<file path="src/rtl/ps2_kbd_host.sv">
// PS/2 keyboard host: pin conditioning, RX deserialiser with FIFO, and a
// host-to-device command engine with ACK/ERR reply tracking.
module ps2_kbd_host #(
  parameter int unsigned RXBUF_DEPTH_BITS = 3
) (
  input  logic                        clk6x,
  input  logic                        resetn,
  input  logic                        ck1us,
  output logic [7:0]                  kbd_rdata_o,
  output logic                        kbd_rvalid_o,
  output logic [RXBUF_DEPTH_BITS:0]   kbd_rcount_o,
  input  logic                        kbd_rdeq_i,
  output logic [7:0]                  kbd_stat_o,
  output logic                        kbd_bat_ok_o,
  input  logic [7:0]                  kbd_wcmddata_i,
  input  logic                        kbd_enq_cmd1_i,
  input  logic                        kbd_enq_cmd2_i,
  input  logic                        PS2K_CLK,
  input  logic                        PS2K_DATA,
  output logic                        PS2K_CLKDR,
  output logic                        PS2K_DATADR
);

  localparam int unsigned DEPTH        = 1 << RXBUF_DEPTH_BITS;
  localparam int unsigned CNT_W        = RXBUF_DEPTH_BITS + 1;
  localparam int unsigned FILT_LOW     = 8;
  localparam int unsigned RX_TMO_US    = 2000;
  localparam int unsigned INH_US       = 100;
  localparam int unsigned TX_TMO_US    = 15000;
  localparam int unsigned REPLY_TMO_US = 20000;

  localparam logic [7:0] ST_IDLE = 8'h00;
  localparam logic [7:0] ST_PEND = 8'h01;
  localparam logic [7:0] ST_ACK  = 8'hFA;
  localparam logic [7:0] ST_ERR  = 8'hFE;
  localparam logic [7:0] BAT_OK  = 8'hAA;

  typedef enum logic [2:0] {
    TX_IDLE,
    TX_INHIBIT,
    TX_RTS,
    TX_SHIFT,
    TX_ACK,
    TX_REPLY
  } tx_st_t;

  // Pin conditioning
  logic       r_clk_s1, r_clk_s2, r_dat_s1, r_dat_s2;
  logic [3:0] r_low_cnt;
  logic       w_fall;

  // RX
  logic [3:0]  r_rx_cnt;
  logic [9:0]  r_rx_sh;
  logic [10:0] r_rx_tmo;
  logic        r_rx_push;
  logic        r_rx_reply;
  logic [7:0]  r_rx_byte;
  logic        r_bat_ok;
  logic        w_rx_en;
  logic [7:0]  w_rx_data;
  logic        w_rx_good;
  logic        w_rx_is_reply;

  // FIFO
  logic [7:0]                  r_mem [DEPTH];
  logic [RXBUF_DEPTH_BITS-1:0] r_wptr, r_rptr;
  logic [CNT_W-1:0]            r_count;
  logic                        w_push, w_pop;

  // TX
  tx_st_t      r_tx_st;
  logic        r_clkdr, r_datadr;
  logic [7:0]  r_stat;
  logic [14:0] r_tx_tmr;
  logic [3:0]  r_tx_bitn;
  logic [7:0]  r_tx_byte, r_tx_cmd, r_tx_data;
  logic        r_two, r_half;
  logic        w_enq_ok, w_start1, w_start2, w_load2, w_resend, w_start;
  logic        w_tx_par;

  // A falling edge is the 8th consecutive low cycle of the synchronised clock
  assign w_fall = !r_clk_s2 && (r_low_cnt == 4'(FILT_LOW - 1));

  // 2-FF synchronisers and CLK low-time filter
  always_ff @(posedge clk6x) begin
    if (!resetn) begin
      r_clk_s1  <= 1'b1;
      r_clk_s2  <= 1'b1;
      r_dat_s1  <= 1'b1;
      r_dat_s2  <= 1'b1;
      r_low_cnt <= 4'd0;
    end else begin
      r_clk_s1 <= PS2K_CLK;
      r_clk_s2 <= r_clk_s1;
      r_dat_s1 <= PS2K_DATA;
      r_dat_s2 <= r_dat_s1;
      if (r_clk_s2)
        r_low_cnt <= 4'd0;
      else if (r_low_cnt != 4'(FILT_LOW))
        r_low_cnt <= r_low_cnt + 4'd1;
    end
  end

  // Receiver listens only while the TX engine is idle or awaiting a reply
  assign w_rx_en       = (r_tx_st == TX_IDLE) || (r_tx_st == TX_REPLY);
  assign w_rx_data     = r_rx_sh[8:1];
  assign w_rx_good     = !r_rx_sh[0] && r_dat_s2 && (^r_rx_sh[9:1]);
  assign w_rx_is_reply = ((w_rx_data == ST_ACK) || (w_rx_data == ST_ERR)) &&
                         (r_stat == ST_PEND);

  // RX frame deserialiser with inter-edge timeout and byte routing
  always_ff @(posedge clk6x) begin
    if (!resetn) begin
      r_rx_cnt   <= 4'd0;
      r_rx_sh    <= 10'd0;
      r_rx_tmo   <= 11'd0;
      r_rx_push  <= 1'b0;
      r_rx_reply <= 1'b0;
      r_rx_byte  <= 8'h00;
      r_bat_ok   <= 1'b0;
    end else begin
      r_rx_push  <= 1'b0;
      r_rx_reply <= 1'b0;
      if (!w_rx_en) begin
        r_rx_cnt <= 4'd0;
        r_rx_tmo <= 11'd0;
      end else if (w_fall) begin
        r_rx_tmo <= 11'd0;
        if (r_rx_cnt == 4'd10) begin
          r_rx_cnt <= 4'd0;
          if (w_rx_good) begin
            r_rx_byte <= w_rx_data;
            if (w_rx_data == BAT_OK)
              r_bat_ok <= 1'b1;
            if (w_rx_is_reply)
              r_rx_reply <= 1'b1;
            else
              r_rx_push <= 1'b1;
          end
        end else begin
          r_rx_cnt <= r_rx_cnt + 4'd1;
          r_rx_sh  <= {r_dat_s2, r_rx_sh[9:1]};
        end
      end else if ((r_rx_cnt != 4'd0) && ck1us) begin
        if (r_rx_tmo == 11'(RX_TMO_US)) begin
          r_rx_cnt <= 4'd0;
          r_rx_tmo <= 11'd0;
        end else begin
          r_rx_tmo <= r_rx_tmo + 11'd1;
        end
      end
    end
  end

  assign w_push = r_rx_push && (r_count != CNT_W'(DEPTH));
  assign w_pop  = kbd_rdeq_i && (r_count != '0);

  // FIFO storage; contents beyond the count are never observed
  always_ff @(posedge clk6x) begin
    if (w_push)
      r_mem[r_wptr] <= r_rx_byte;
  end

  // FIFO pointers and occupancy
  always_ff @(posedge clk6x) begin
    if (!resetn) begin
      r_wptr  <= '0;
      r_rptr  <= '0;
      r_count <= '0;
    end else begin
      if (w_push)
        r_wptr <= r_wptr + RXBUF_DEPTH_BITS'(1);
      if (w_pop)
        r_rptr <= r_rptr + RXBUF_DEPTH_BITS'(1);
      case ({w_push, w_pop})
        2'b10:   r_count <= r_count + CNT_W'(1);
        2'b01:   r_count <= r_count - CNT_W'(1);
        default: r_count <= r_count;
      endcase
    end
  end

  assign w_enq_ok = (r_tx_st == TX_IDLE) || (r_tx_st == TX_REPLY);
  assign w_start1 = w_enq_ok && kbd_enq_cmd1_i;
  assign w_start2 = w_enq_ok && !kbd_enq_cmd1_i && kbd_enq_cmd2_i && r_half;
  assign w_load2  = w_enq_ok && !kbd_enq_cmd1_i && kbd_enq_cmd2_i && !r_half;
  assign w_resend = (r_tx_st == TX_REPLY) && r_rx_reply && (r_rx_byte == ST_ACK) && r_two;
  assign w_start  = w_start1 || w_start2 || w_resend;
  assign w_tx_par = ~^r_tx_byte;

  // TX engine: inhibit, request-to-send, bit shifting, device ACK and reply wait
  always_ff @(posedge clk6x) begin
    if (!resetn) begin
      r_tx_st   <= TX_IDLE;
      r_clkdr   <= 1'b0;
      r_datadr  <= 1'b0;
      r_stat    <= ST_IDLE;
      r_tx_tmr  <= 15'd0;
      r_tx_bitn <= 4'd0;
      r_tx_byte <= 8'h00;
      r_tx_cmd  <= 8'h00;
      r_tx_data <= 8'h00;
      r_two     <= 1'b0;
      r_half    <= 1'b0;
    end else begin
      if (w_start) begin
        r_tx_st   <= TX_INHIBIT;
        r_clkdr   <= 1'b1;
        r_datadr  <= 1'b0;
        r_tx_tmr  <= 15'd0;
        r_tx_bitn <= 4'd0;
        r_stat    <= ST_PEND;
        r_two     <= w_start2;
        if (w_start1) begin
          r_tx_byte <= kbd_wcmddata_i;
        end else if (w_start2) begin
          r_tx_byte <= r_tx_cmd;
          r_tx_data <= kbd_wcmddata_i;
        end else begin
          r_tx_byte <= r_tx_data;
        end
      end else begin
        case (r_tx_st)
          TX_INHIBIT: begin
            if (ck1us) begin
              if (r_tx_tmr == 15'(INH_US - 1)) begin
                r_datadr <= 1'b1;
                r_tx_st  <= TX_RTS;
              end else begin
                r_tx_tmr <= r_tx_tmr + 15'd1;
              end
            end
          end
          TX_RTS: begin
            r_clkdr   <= 1'b0;
            r_tx_tmr  <= 15'd0;
            r_tx_bitn <= 4'd0;
            r_tx_st   <= TX_SHIFT;
          end
          TX_SHIFT: begin
            if (w_fall) begin
              r_tx_tmr  <= 15'd0;
              r_tx_bitn <= r_tx_bitn + 4'd1;
              if (r_tx_bitn < 4'd8) begin
                r_datadr <= ~r_tx_byte[r_tx_bitn[2:0]];
              end else if (r_tx_bitn == 4'd8) begin
                r_datadr <= ~w_tx_par;
              end else begin
                r_datadr <= 1'b0;
                r_tx_st  <= TX_ACK;
              end
            end else if (ck1us) begin
              if (r_tx_tmr == 15'(TX_TMO_US)) begin
                r_clkdr  <= 1'b0;
                r_datadr <= 1'b0;
                r_stat   <= ST_ERR;
                r_two    <= 1'b0;
                r_tx_st  <= TX_IDLE;
              end else begin
                r_tx_tmr <= r_tx_tmr + 15'd1;
              end
            end
          end
          TX_ACK: begin
            if (w_fall) begin
              r_tx_tmr <= 15'd0;
              if (!r_dat_s2) begin
                r_tx_st <= TX_REPLY;
              end else begin
                r_stat  <= ST_ERR;
                r_two   <= 1'b0;
                r_tx_st <= TX_IDLE;
              end
            end else if (ck1us) begin
              if (r_tx_tmr == 15'(TX_TMO_US)) begin
                r_clkdr  <= 1'b0;
                r_datadr <= 1'b0;
                r_stat   <= ST_ERR;
                r_two    <= 1'b0;
                r_tx_st  <= TX_IDLE;
              end else begin
                r_tx_tmr <= r_tx_tmr + 15'd1;
              end
            end
          end
          TX_REPLY: begin
            if (r_rx_reply) begin
              r_stat  <= (r_rx_byte == ST_ERR) ? ST_ERR : ST_ACK;
              r_two   <= 1'b0;
              r_tx_st <= TX_IDLE;
            end else if (ck1us) begin
              if (r_tx_tmr == 15'(REPLY_TMO_US - 1)) begin
                r_stat  <= ST_ERR;
                r_two   <= 1'b0;
                r_tx_st <= TX_IDLE;
              end else begin
                r_tx_tmr <= r_tx_tmr + 15'd1;
              end
            end
          end
          default: ;
        endcase
      end
      if (w_load2) begin
        r_tx_cmd <= kbd_wcmddata_i;
        r_half   <= 1'b1;
      end else if (w_start) begin
        r_half <= 1'b0;
      end
    end
  end

  assign kbd_rdata_o  = (r_count != '0) ? r_mem[r_rptr] : 8'h00;
  assign kbd_rvalid_o = (r_count != '0);
  assign kbd_rcount_o = r_count;
  assign kbd_stat_o   = r_stat;
  assign kbd_bat_ok_o = r_bat_ok;
  assign PS2K_CLKDR   = r_clkdr;
  assign PS2K_DATADR  = r_datadr;

endmodule

</file>
<file path="config.mk">
export PLATFORM = asap7
export DESIGN_NAME = ps2_kbd_host
export DESIGN_NICKNAME = d
export VERILOG_FILES = /design/src/rtl/ps2_kbd_host.sv
export SDC_FILE = /design/constraint.sdc
export NUM_CORES = 1
export LEC_CHECK = 0
export BUFFER_PORTS_ARGS = -buffer_cell BUFx2_ASAP7_75t_R
export CAP_MARGIN = 40
export CORE_MARGIN = 1.2
export CORE_UTILIZATION = 49
export CORNER = BC
export CTS_CLUSTER_SIZE = 24
export DETAILED_ROUTE_END_ITERATION = 12
export PLACE_DENSITY_LB_ADDON = 0.15
export SYNTH_ARGS = -nofsm -noshare
export SYNTH_HDL_FRONTEND = slang
export SYNTH_SLANG_ARGS = --single-unit
export TNS_END_PERCENT = 1
</file>
<file path="constraint.sdc">
# times in ps, capacitances in fF
create_clock -name clk6x -period 310 [get_ports clk6x]
set_clock_uncertainty 5 [all_clocks]
set_input_delay 62 -clock clk6x [delete_from_list [all_inputs] [get_ports clk6x]]
set_output_delay 62 -clock clk6x [all_outputs]
set_load 3 [all_outputs]
</file>
==> reports/qor.csv, run 1 <==
metric,value,unit
pwr-share-seq,0.350,
dpl.hpwl,1750,microns
yosysTopAreaCell,DFFHQNx1,
synth_xor_area_frac,0.0338,
yosys_most_used_dff,DFFHQNx1,
hp-start,PS2K_CLK,
yosys.area_share.simple,0.252,
core,266,sq um
first_pass_iters,4,
remaining_drc_errors,0,
cp-start-kind,register,
overflow,0,
hold_path_class,primary input to register,
r2r_cells,6,
irDropWorstVdd,11200,uV
hold_end,r_clk_s1,
io_pins,40,
switching_share,0.349,
post_drt_wl_per_cell,2.12,microns
synth.distinct_cells,37,
reg2reg_to,r_tx_tmr[7],
die_y,18.9,microns
track_usage,0.0832,
worstSetupPathType,register to primary output,
r2r_slack,37,ps
root_buffer,BUFx4,
setup_ws,7.62,ps
ys_seq_area_frac,0.392,
fin_cells,1192,
power_density,21000,nW/um^2
synth_area_leaders,"DFFHQNx1, OA211x2, NAND2x1, OA21x2, AOI21x1",
yosysWarnings,1,
relSlewSlack,0.668,
die_area,356,sq um
layout.nets,1075,
clock_latency,65,ps
gp_congestion,0.561,
fillCellCount,1390,
worstMarginPinSlew,106,ps
start_util,0.500,
num_rows,60,
holdPathStages,2,
slew_violations,0,
pwr-share-clk,0.279,
dp_slack,30.3,ps
drt_iter0_drc,201,
drt-m2-wl,1050,microns
drtAntennaViolNets,0,
synth_compound_area_frac,0.246,
wl_m3,1290,microns
insertedDiodeCount,0,
hold_slack,5.55,ps
dp.cells,1158,
syn_to_final_growth,8.49,%
power.switching,1.05,mW
syn_area_per_cell,0.128,sq um
finalCritPeriodShare,0.975,
fmax,3.31,GHz
cts_buffer_depth,2,
crit_chain,BUFx8 > NAND2x1 > OA211x2 > OR3x1 > AND3x1 > BUFx2,
cts_tree,done,
grt_max_degree,65,
synthesis.area,133,sq um
comb_power_share,0.371,
postSynthCellCount,1042,
drv_cap,0,
r2r-start,r_tx_st[0],
cts.sinks,179,
clk_pin_slew_worst_paths,15,ps
drt-total-wl,2530,microns
critPathMaxStageDelay,53,ps
grt_pass1_wl,3970,microns
setup_viol,0,
leakage,99.5,nW
outcome,"complete, no violations",
die_w,18.9,microns
required,243,ps
io_buffers,39,
cp-end-kind,primary output,
synth.top_cells.by_count,"DFFHQNx1, INVx1, NAND2x1",
critPathArrivalTime,235,ps
htreeDepth,4,
wl_m4,144,microns
synth_top_cell_area_share,0.392,
intPower,1.97,mW
ys_async_sr_fraction,0,
vias,9065,
synth_comb_area_leader,simple AND/OR/NAND/NOR gates,
path_max_fanout,16,
cts_buffers,17,
crit_path_top_delay_cell,DFFHQNx2,
ys_ff_latch,179,
drive_above_1_share,0.322,
final_hold_viol_count,0,
yosys.cell_count.top_type,DFFHQNx1,
avgViaCountPerCell,7.60,
synth_fa_ha_area_frac,0,
synth_fp_nets,1058,
fin_crit,302,ps
grt_pass1_vias,8092,
rsz0062_at_grt,true,
-- worst max-delay path by stage --
stage | from | endpoint | slack [ps]
floorplan | kbd_rcount_o[0] | r_mem[3][5] | 63
global placement | ck1us | r_rx_tmo[9] | 34
detailed placement | ck1us | r_rx_tmo[9] | 30
CTS | register | kbd_rdata_o[4] | 5
global route | register | kbd_rdata_o[3] | -0.3
finish | register | kbd_rdata_o[0] | 8
-- per-stage QoR --
step | instance area [sq um] | TNS, ps | utilization | total power [mW]
after global routing | 144 | -0.294 | 0.543 | 3.11
after detailed placement | 136 | 0 | 0.512 | 2.18
after global placement | 136 | 0 | 0.512 | 2.18
final | 144 | 0 | 0.543 | 3.03
after CTS | 144 | 0 | 0.541 | 3.01
after floorplan | 133 | 0 | - | 2.07
-- layer usage --
metal | vias up | share of wire | GRT usage
M1 | 3664 | - | -
M2 | 4992 | 0.41 | 0.196
M3 | 368 | 0.51 | 0.173
M4 | 41 | 0.057 | 0.0154
M5 | 0 | 0.017 | 0.0191
M6 | 0 | 0 | 0
M7 | - | 0 | 0
-- cell type report --
class | instances | area, sq um | share of cell area
Tap cell | 120 | 3.50 | 0.0243
Clock buffer | 20 | 4.48 | 0.0310
Timing Repair Buffer | 61 | 5.26 | 0.0365
Multi-Input combinational cell | 685 | 70.7 | 0.490
Inverter | 115 | 5.03 | 0.0349
Clock inverter | 12 | 3.13 | 0.0217
Sequential cell | 179 | 52.2 | 0.362
-- state kept, by name, indices dropped and copies added, names as in the netlist, 3 cells and up, named ones only --
register      flops
r_tx_st           3
r_rx_byte         8
r_mem            64
r_rptr            3
r_tx_tmr         15
r_tx_bitn         4
r_wptr            3
r_tx_data         8
r_rx_sh          10
r_low_cnt         4
r_rx_cnt          4
kbd_rcount_o      4
kbd_stat_o        8
r_tx_byte         8
r_rx_tmo         11
r_tx_cmd          8
-- power by group through the flow --
stage                     logic (mW)  clock network (mW)  registers, mW
after global routing            1.17               0.877           1.06
after detailed placement        1.10                   0           1.09
after floorplan                0.998                   0           1.07
final                           1.12               0.843           1.06
after CTS                       1.10               0.851           1.06
after global placement          1.10                   0           1.09
-- cell families (layout without fill, tap and decap cells) --
kind of cell              after synthesis  count (layout)
buffers and inverters                 178             208
AOI/OAI and AO/OA                     291             291
and+or+nand+nor                       366             366
xor gates and xnor gates               28              28
DFF                                   179             179
-- placed cells by master (no fill, tap or decap), drive strengths merged, types with 8 or more instances in the layout --
master / instances
NOR2: 19
INV: 119
AND3: 59
NAND2: 108
OR4: 15
AO221: 8
AND5: 12
AOI21: 56
DFFHQN: 179
OA211: 85
AND2: 54
AO32: 8
CKINVDC: 8
AO21: 45
OA21: 66
OAI21: 13
XNOR2: 20
AND4: 18
OR3: 58
OR5: 9
OR2: 11
BUF: 81
XOR2: 8
-- worst max-delay path: cells and delay by family, from the launching register on --
kind            cells  cell delay [ps]
compound gates      1               27
flops               1               53
simple gates        3               43
buf+inv             2               46
-- what timing repair did --
action,4_1_cts,5_1_grt
hold buffers,0,0
endpoints found under the setup margin,6,6
resized for setup,2,3
pin swaps,0,3
setup buffers,0,0
gates cloned,0,2
Power figures use the tool's default switching activity.
==> inputs of run 2 (changes only) <==
--- a/config.mk
+++ b/config.mk
@@ -15,2 +15,3 @@
 export PLACE_DENSITY_LB_ADDON = 0.15
+export RECOVER_POWER = 25
 export SYNTH_ARGS = -nofsm -noshare
==> constraint.sdc (replaced) <==
# times in ps, capacitances in fF
create_clock -name clk6x -period 310 [get_ports clk6x]
set_clock_uncertainty 5 [all_clocks]
set_input_delay 93 -clock clk6x [delete_from_list [all_inputs] [get_ports clk6x]]
set_output_delay 93 -clock clk6x [all_outputs]
set_load 3 [all_outputs]
==> reports/qor.csv, run 2 (same netlist as run 1, synthesis figures left out) <==
metric,value,unit,change
cts_buffers,17,,unchanged
setup_viol,8,,+8
clock_latency,65,ps,about the same
cts_tree,done,,
remaining_drc_errors,0,,unchanged
clk_pin_slew_worst_paths,14,ps,about the same
drt-total-wl,2480,microns,-1.9%
drv_cap,0,,unchanged
worstMarginPinSlew,89.7,ps,-16.7 ps
grt_pass1_vias,8443,,+4.3%
overflow,0,,unchanged
drt_iter0_drc,212,,+5.5%
cp-end-kind,primary output,,
r2r_slack,44,ps,+7 ps
crit_family,flip-flops,,
first_pass_iters,5,,+1
track_usage,0.0846,,+0.00134
syn_to_final_growth,8.22,%,
cts_hold_buf,0,,unchanged
worstSetupPathType,register to primary output,,
avgViaCountPerCell,7.60,,-0.12%
required,212,ps,-31 ps
power_density,21000,nW/um^2,+0.18%
root_buffer,BUFx4,,
crit_chain,BUFx12f > NAND2x1 > OA211x2 > OR3x1 > AND3x1 > BUFx3,,
dp.cells,1166,,+0.69%
final_cell_mix,"DFFHQNx1, INVx1, NAND2x1, OA211x2, OA21x2",,
path_max_fanout,35,,+19
post_drt_wl_per_cell,2.07,microns,-2.3%
dpl.hpwl,1760,microns,+0.73%
finalCritPeriodShare,1.08,,+0.106
htreeDepth,4,,unchanged
largest_reg_flops,64,,unchanged
die_w,18.9,microns,unchanged
layout.nets,1081,,+0.56%
fillCellCount,1414,,+1.7%
cp-start-kind,register,,
reg2reg_to,r_tx_byte[0],,
grt_pass1_wl,4060,microns,+2.1%
die_y,18.9,microns,unchanged
slew_violations,0,,unchanged
fin_cells,1197,,+0.42%
leakage,99.4,nW,-0.13%
drive_above_1_share,0.328,,+0.00593
cts_buffer_depth,2,,unchanged
cts.sinks,179,,unchanged
num_rows,60,,unchanged
hold_end,r_dat_s2,,
regMostFlops,r_mem,,
start_util,0.500,,unchanged
fin_crit,335,ps,+32.8 ps
vias,9092,,+0.30%
outcome,"complete, but fails checks",,
critPathArrivalTime,237,ps,+2 ps
grt_max_degree,36,,-45%
rsz0062_at_grt,true,,
hold_slack,26.9,ps,+21.3 ps
hp-start,r_dat_s1,,
cts_setup_buffers,0,,unchanged
critPathBufInv,2,,unchanged
critPathMaxStageDelay,50,ps,-2 ps
hold_path_class,register to register,,
setup_ws,-25.2,ps,-32.8 ps
crit_path_top_delay_cell,DFFHQNx2,,
core,266,sq um,unchanged
holdPathStages,1,,-1
gp_congestion,0.592,,+5.5%
top_regs,"r_mem x64, r_tx_tmr x15, r_rx_tmo x11",,
r2r_cells,7,,+1
violations,setup timing,,
drtAntennaViolNets,0,,unchanged
io_buffers,39,,unchanged
irDropWorstVdd,8190,uV,-27%
relSlewSlack,0.720,,+0.0521
final_area,144,sq um,-0.24%
final_common_cell,DFFHQNx1,,
insertedDiodeCount,0,,unchanged
die_area,356,sq um,unchanged
r2r-start,r_tx_st[2],,
tns,-150,ps,-150 ps
dpl_cell_area,137,sq um,+0.47%
final_hold_viol_count,0,,unchanged
fmax,2.98,GHz,-9.8%
io_pins,40,,unchanged
[run 2: metrics by stage]
step / power (mW) / util / setup slack [ps]
after floorplan: 2.07 / - / 33.8
final: 3.02 / 0.541 / -25.2
after global routing: 3.12 / 0.541 / -26.4
after CTS: 3.03 / 0.541 / -18.4
after global placement: 2.21 / 0.514 / 24.1
after detailed placement: 2.21 / 0.514 / 20.9
[run 2: worst max path at each step]
stage	cells past startpoint	endpoint	start	slack [ps]
2_1_floorplan	6	r_rx_tmo[9]	ck1us	34
3_3_place_gp	7	r_rx_tmo[9]	ck1us	24
3_5_place_dp	7	r_rx_tmo[9]	ck1us	21
4_1_cts	6	kbd_rdata_o[6]	register	-18
5_1_grt	6	kbd_rdata_o[6]	register	-26
6_report	6	kbd_rdata_o[6]	register	-25
[run 2: metal layers]
layer	routed length (microns)	GRT usage
M7	0	0
M6	0	0
M5	40	0.0163
M4	151	0.0191
M3	1260	0.176
M2	1030	0.198
[run 2: repair_timing]
action / CTS / global route
setup endpoints to repair: 8 / 9
pin swaps: 1 / 2
resized for setup: 13 / 2
[run 2: report_power, final]
group	internal, mW	switching, mW
sequential	0.989	0.0715
combinational	0.548	0.593
clock	0.428	0.395
[run 2: final cells by class]
class / instances / area (sq um) / area share
timing repair buffer: 67 / 5.55 / 0.0386
multi-input combinational: 685 / 70.7 / 0.491
clock buffer: 19 / 4.24 / 0.0295
sequential: 179 / 52.2 / 0.363
inverter: 115 / 5.04 / 0.0350
tap: 120 / 3.50 / 0.0243
clock inverter: 12 / 2.65 / 0.0184
